[src/rtl/neuron_array_seq.sv]
// Host-side sequencer for the neuron array: config load, bounded run,
// spike-probe state tracking and handshaked readout.
module neuron_array_seq #(
  parameter int FP_DATA_WIDTH   = 16,
  parameter int TEN_DATA_WIDTH  = 2,
  parameter int NUM_NEURON      = 512,
  parameter int NEURON_ID_WIDTH = 9,
  parameter int OUT_WIDTH       = 16
) (
  input  logic                       clk,
  input  logic                       reset,
  input  logic                       in_valid,
  output logic                       in_ready,
  input  logic [FP_DATA_WIDTH-1:0]   in_data,
  output logic                       out_valid,
  input  logic                       out_ready,
  output logic [OUT_WIDTH-1:0]       out_data,
  output logic                       arr_wr_en,
  output logic [1:0]                 arr_wr_field,
  output logic [NEURON_ID_WIDTH-1:0] arr_wr_idx,
  output logic [FP_DATA_WIDTH-1:0]   arr_wr_data,
  output logic                       arr_run,
  input  logic                       spike_valid,
  input  logic [NEURON_ID_WIDTH-1:0] spike_id,
  input  logic [TEN_DATA_WIDTH-1:0]  spike_val,
  output logic                       busy,
  output logic                       run_done
);

  localparam int AW    = NEURON_ID_WIDTH + 1;
  localparam int WW    = NEURON_ID_WIDTH + 3;
  localparam int RW    = FP_DATA_WIDTH - 2;
  localparam int NWORD = (NUM_NEURON + OUT_WIDTH - 1) / OUT_WIDTH;
  localparam int PW    = NWORD * OUT_WIDTH;

  typedef enum logic [1:0] {
    S_IDLE,
    S_LOAD,
    S_RUN,
    S_READ
  } state_t;

  state_t                  r_state;
  state_t                  w_next;
  logic [AW-1:0]           r_active;
  logic [NUM_NEURON-1:0]   r_states;
  logic [WW-1:0]           r_word_cnt;
  logic [RW-1:0]           r_run_left;
  logic [AW-1:0]           r_rd_idx;
  logic                    r_wr_en;
  logic [1:0]              r_wr_field;
  logic [NEURON_ID_WIDTH-1:0] r_wr_idx;
  logic [FP_DATA_WIDTH-1:0] r_wr_data;
  logic                    r_run_done;

  logic                    w_acc;
  logic [1:0]              w_op;
  logic                    w_load_last;
  logic                    w_done;
  logic                    w_spk_hit;
  logic                    w_rd_last;
  logic [31:0]             w_rd_end;
  logic [NUM_NEURON-1:0]   w_masked;
  logic [PW-1:0]           w_padded;
  logic [OUT_WIDTH-1:0]    w_rd_data;

  assign w_acc       = in_valid & in_ready;
  assign w_op        = in_data[FP_DATA_WIDTH-1 -: 2];
  assign w_load_last = (r_word_cnt + WW'(1)) == {r_active, 2'b00};
  assign w_spk_hit   = spike_valid && (spike_val != '0)
                       && ({1'b0, spike_id} < r_active);

  // Bits at or beyond the active count never leak into readout words.
  for (genvar g = 0; g < NUM_NEURON; g++) begin : g_mask
    assign w_masked[g] = r_states[g] & (AW'(g) < r_active);
  end

  assign w_padded  = PW'(w_masked);
  assign w_rd_data = OUT_WIDTH'(w_padded >> (32'(r_rd_idx) * 32'(OUT_WIDTH)));
  assign w_rd_end  = (32'(r_rd_idx) + 32'd1) * 32'(OUT_WIDTH);
  assign w_rd_last = w_rd_end >= 32'(r_active);

  always_comb begin
    w_next = r_state;
    w_done = 1'b0;
    unique case (r_state)
      S_IDLE: begin
        if (w_acc) begin
          unique case (w_op)
            2'b01: w_next = S_LOAD;
            2'b10: begin
              if (in_data[RW-1:0] == '0) begin
                w_next = S_READ;
                w_done = 1'b1;
              end else begin
                w_next = S_RUN;
              end
            end
            2'b11: w_next = S_READ;
            default: w_next = S_IDLE;
          endcase
        end
      end
      S_LOAD: if (w_acc && w_load_last) w_next = S_IDLE;
      S_RUN: begin
        if (r_run_left == RW'(1)) begin
          w_next = S_READ;
          w_done = 1'b1;
        end
      end
      S_READ: if (out_ready && w_rd_last) w_next = S_IDLE;
      default: w_next = S_IDLE;
    endcase
  end

  always_ff @(posedge clk) begin
    if (reset) begin
      r_state    <= S_IDLE;
      r_active   <= AW'(NUM_NEURON);
      r_states   <= '1;
      r_word_cnt <= '0;
      r_run_left <= '0;
      r_rd_idx   <= '0;
      r_wr_en    <= 1'b0;
      r_wr_field <= '0;
      r_wr_idx   <= '0;
      r_wr_data  <= '0;
      r_run_done <= 1'b0;
    end else begin
      r_state    <= w_next;
      r_run_done <= w_done;
      r_wr_en    <= 1'b0;
      unique case (r_state)
        S_IDLE: begin
          r_rd_idx <= '0;
          if (w_acc) begin
            unique case (w_op)
              2'b00: r_active <= {1'b0, in_data[NEURON_ID_WIDTH-1:0]} + AW'(1);
              2'b01: begin
                r_states   <= '1;
                r_word_cnt <= '0;
              end
              2'b10: r_run_left <= in_data[RW-1:0];
              default: r_rd_idx <= '0;
            endcase
          end
        end
        S_LOAD: begin
          if (w_acc) begin
            r_wr_en    <= 1'b1;
            r_wr_idx   <= r_word_cnt[NEURON_ID_WIDTH+1:2];
            r_wr_field <= r_word_cnt[1:0];
            r_wr_data  <= in_data;
            r_word_cnt <= r_word_cnt + WW'(1);
          end
        end
        S_RUN: begin
          r_run_left <= r_run_left - RW'(1);
          if (w_spk_hit) r_states[spike_id] <= ~r_states[spike_id];
        end
        S_READ: if (out_ready) r_rd_idx <= r_rd_idx + AW'(1);
        default: r_rd_idx <= '0;
      endcase
    end
  end

  assign in_ready     = (r_state == S_IDLE) || (r_state == S_LOAD);
  assign busy         = r_state != S_IDLE;
  assign arr_run      = r_state == S_RUN;
  assign out_valid    = r_state == S_READ;
  assign out_data     = out_valid ? w_rd_data : '0;
  assign arr_wr_en    = r_wr_en;
  assign arr_wr_field = r_wr_field;
  assign arr_wr_idx   = r_wr_idx;
  assign arr_wr_data  = r_wr_data;
  assign run_done     = r_run_done;

endmodule

[config.mk]
export PLATFORM = asap7
export DESIGN_NAME = neuron_array_seq
export DESIGN_NICKNAME = d
export VERILOG_FILES = /design/src/rtl/neuron_array_seq.sv
export SDC_FILE = /design/constraint.sdc
export NUM_CORES = 2
export LEC_CHECK = 0
export BUFFER_PORTS_ARGS = -buffer_cell BUFx2_ASAP7_75t_R
export CAP_MARGIN = 25
export CORE_AREA = 1.5 1.5 42.8 43
export CORNER = BC
export CTS_CLUSTER_DIAMETER = 30
export DETAILED_ROUTE_END_ITERATION = 12
export DIE_AREA = 0 0 44.3 44.5
export SYNTH_ARGS = -nofsm -noshare
export SYNTH_HDL_FRONTEND = slang
export SYNTH_SLANG_ARGS = --single-unit
[constraint.sdc]
# times in ps, capacitances in fF
create_clock -name clk -period 350 [get_ports clk]
set_input_delay 0 -clock clk [delete_from_list [all_inputs] [get_ports clk]]
set_output_delay 0 -clock clk [all_outputs]
set_load 1 [all_outputs]
==> impl_metrics.ini <==
[floorplan]
initial_core_util_pct = 42.7
die_h_um = 44.5
row_count = 153
ios = 81
die_w_um = 44.3
die-area_mm2 = 0.00197
core_area_mm2 = 0.00170

[worst_setup_path]
crit_arrival_ps = 402
startpoint_type = flip-flop
critical_path_peak_fanout = 8
required_ps = 350
path_class = reg -> out
reg2reg_depth = 10
end_kind = output pin

[route]
ant_nets = 0
drt_first_iter_violations = 2364
firstDrtPassIters = 6
avgRoutedWirePerCell_um = 4.47
viasPerCell = 10.5
vias = 71000
drc = 0
wl_mm = 30.3

[cells_and_area]
final_common_cell = OA21x2
final_cells = 6775
antennaDiodeCount = 0
area_growth_pct = 7.39
drive_gt1_share_pct = 46.4
most-common-layout-cells = OA21x2, OR4x1, OAI21x1
finalNetCount = 6399
fillers = 8678

[logic_synthesis]
postSynth.asyncResetShare_pct = 0
synth_warnings = 1
synth_simple_gate_area_share_pct = 23.0
ys_top_cells_by_area = DFFHQNx1, OA21x2, OAI21x1
synth_comb_area_leader = compound AO/OA/AOI/OAI gates
ys_seq_elements = 589
yosysTopAreaCellShare_pct = 23.6
synth_cell_types = 44
synth_ff_type = DFFHQNx1
yosysSeqAreaShare_pct = 23.6
synth_fp_nets = 6301
synth_compound_area_share_pct = 42.0
avgSynthCellArea_um2 = 0.116
synth_xor_area_share_pct = 0.529
syn_area_um2 = 727
synth_top_cell_by_area = DFFHQNx1
synthAdderAreaFrac_pct = 0.0181
synthCells = 6269

[sta]
worstMarginPinSlew_ps = 185
final.setup_skew_ps = 12.7
max_slew_margin_pct = 42.1
fin_crit_ps = 402
setup_ws_ps = -52.2
finalSetupViolations = 24
rsz0062_at_grt = yes
fmax_mhz = 2490
timing.final.crit_share_pct = 115
finalHoldViolations = 0
final_max_slew_viol_count = 0

[power_and_ir_drop]
power_w = 0.00874
power.leakage_nw = 601
irDropWorstVdd_v = 0.00471
power_density_mw_per_mm2 = 11200

[hold_path]
whs_path_depth = 5
holdCritPathClass = in -> reg

[status]
violations = setup timing
outcome = finished, violations left

[clocking]
cts_tree = done
numCtsBuffers = 35
clock_sinks = 589
root_buffer = BUFx8
path_clk_slew_ps = 17
clkLatencyLatePin_ps = 84
cts_buffer_depth = 3
h-tree-depth = 2

[global_route]
grt.overflow.total = 0
grtUsageTotal_pct = 17.3
grt_pass1_vias = 57600
grt_max_degree = 59
grt_pass1_wl_mm = 40.9

[place]
dp_hpwl_mm = 21.8
numPortBuffers = 80
gp_congestion = 0.785
dpl.cell_count = 6492

[job]
drv_cap = 0
timing repair:
action,4_1_cts,5_1_grt
endpoints found under the hold margin,64,0
setup endpoints to repair,16,20
hold buffers,122,0
gates cloned,7,5
gates resized for setup,173,27
pin swaps,56,32
setup buffers,63,24
worst max-delay path, cell delays in order (launching register included):
cell      delay, ps
DFFHQNx2         59
BUFx12f          20
BUFx6f           14
OA31x2           36
OA21x2           27
AOI21x1           7
AO21x1           15
AO221x1          25
OA211x2          32
OR3x1            28
OA211x2          34
BUFx3            15
routing by layer:
metal / wire (µm) / GRT usage [%] / vias up
M1: - / - / 23400
M2: 9460 / 37.5 / 38100
M3: 13500 / 32.4 / 7993
M4: 5410 / 9.25 / 1326
M5: 1700 / 5.58 / 185
M6: 190 / 0.281 / 20
M7: 49 / 0.231 / -
report_power, final:
part / switching (W) / internal [W] / total, W
combinational: 0.00233 / 0.00160 / 0.00393
clock: 0.000993 / 0.00111 / 0.00210
sequential: 0.0000642 / 0.00264 / 0.00270
total: 0.00339 / 0.00535 / 0.00874
kinds of logic after synthesis:
group	Yosys count
AO/OA/AOI/OAI	2742
AND/OR/NAND/NOR	1770
buffers and inverters	1143
flip-flops	589
XOR/XNOR	24
adder cells (fa/ha/maj)	1
Yosys cell counts, drive strengths merged (27+ instances only):
cell and number:
OAI21 580, OA211 339, NOR2 52, INV 316
AND3 191, AO32 30, AND4 52, OR4 618
OA33 89, AOI211 27, OR3 212, AND2 143
NAND2 341, OR2 107, BUF 827, DFFHQN 589
AO221 59, AOI21 57, AO21 313, OA21 1147
state kept, by name (all words and copies together) (netlist names):
register	cells
r_word_cnt	12
arr_wr_data	16
r_state	2
r_active	10
r_states	512
arr_wr_en	1
arr_wr_field	2
run_done	1
r_rd_idx	10
arr_wr_idx	9
r_run_left	14
per-stage QoR:
stage          worst slack (ps)  util [%]  hold slack, ps  cell area (µm²)  TNS (ps)
3_5_place_dp              -12.9      43.4            14.2              740     -1569
4_1_cts                   -44.2      45.6           0.646              777      -641
2_1_floorplan              70.0         -            4.31              727         0
6_report                  -52.2      45.8            8.74              781      -736
5_1_grt                   -49.3      45.8            7.17              781      -731
3_3_place_gp              -11.7      43.4            14.2              740     -1040
worst paths after layout:
check | start | endpoint | slack (ps)
setup / recovery | r_active[4]$_SDFFE_PP0P_ | out_data[14] | -52
setup reg to reg | r_states[318]$_SDFFE_PP1P_ | r_states[375]$_SDFFE_PP1P_ | -3
hold / removal | in_data[14] | r_active[4]$_SDFFE_PP0P_ | 9
hold reg to reg | r_states[120]$_SDFFE_PP1P_ | r_states[120]$_SDFFE_PP1P_ | 45
final cells by class:
type | instances | area, µm² | share of cell area, %
Timing Repair Buffer | 887 | 87.4 | 11.2
Inverter | 316 | 14.0 | 1.80
Sequential cell | 589 | 172 | 22.0
Clock buffer | 58 | 14.1 | 1.80
Tap cell | 383 | 11.2 | 1.43
Clock inverter | 4 | 0.627 | 0.0803
Multi-Input combinational cell | 4538 | 481 | 61.7
No activity file was read; power rests on OpenSTA's default activity.
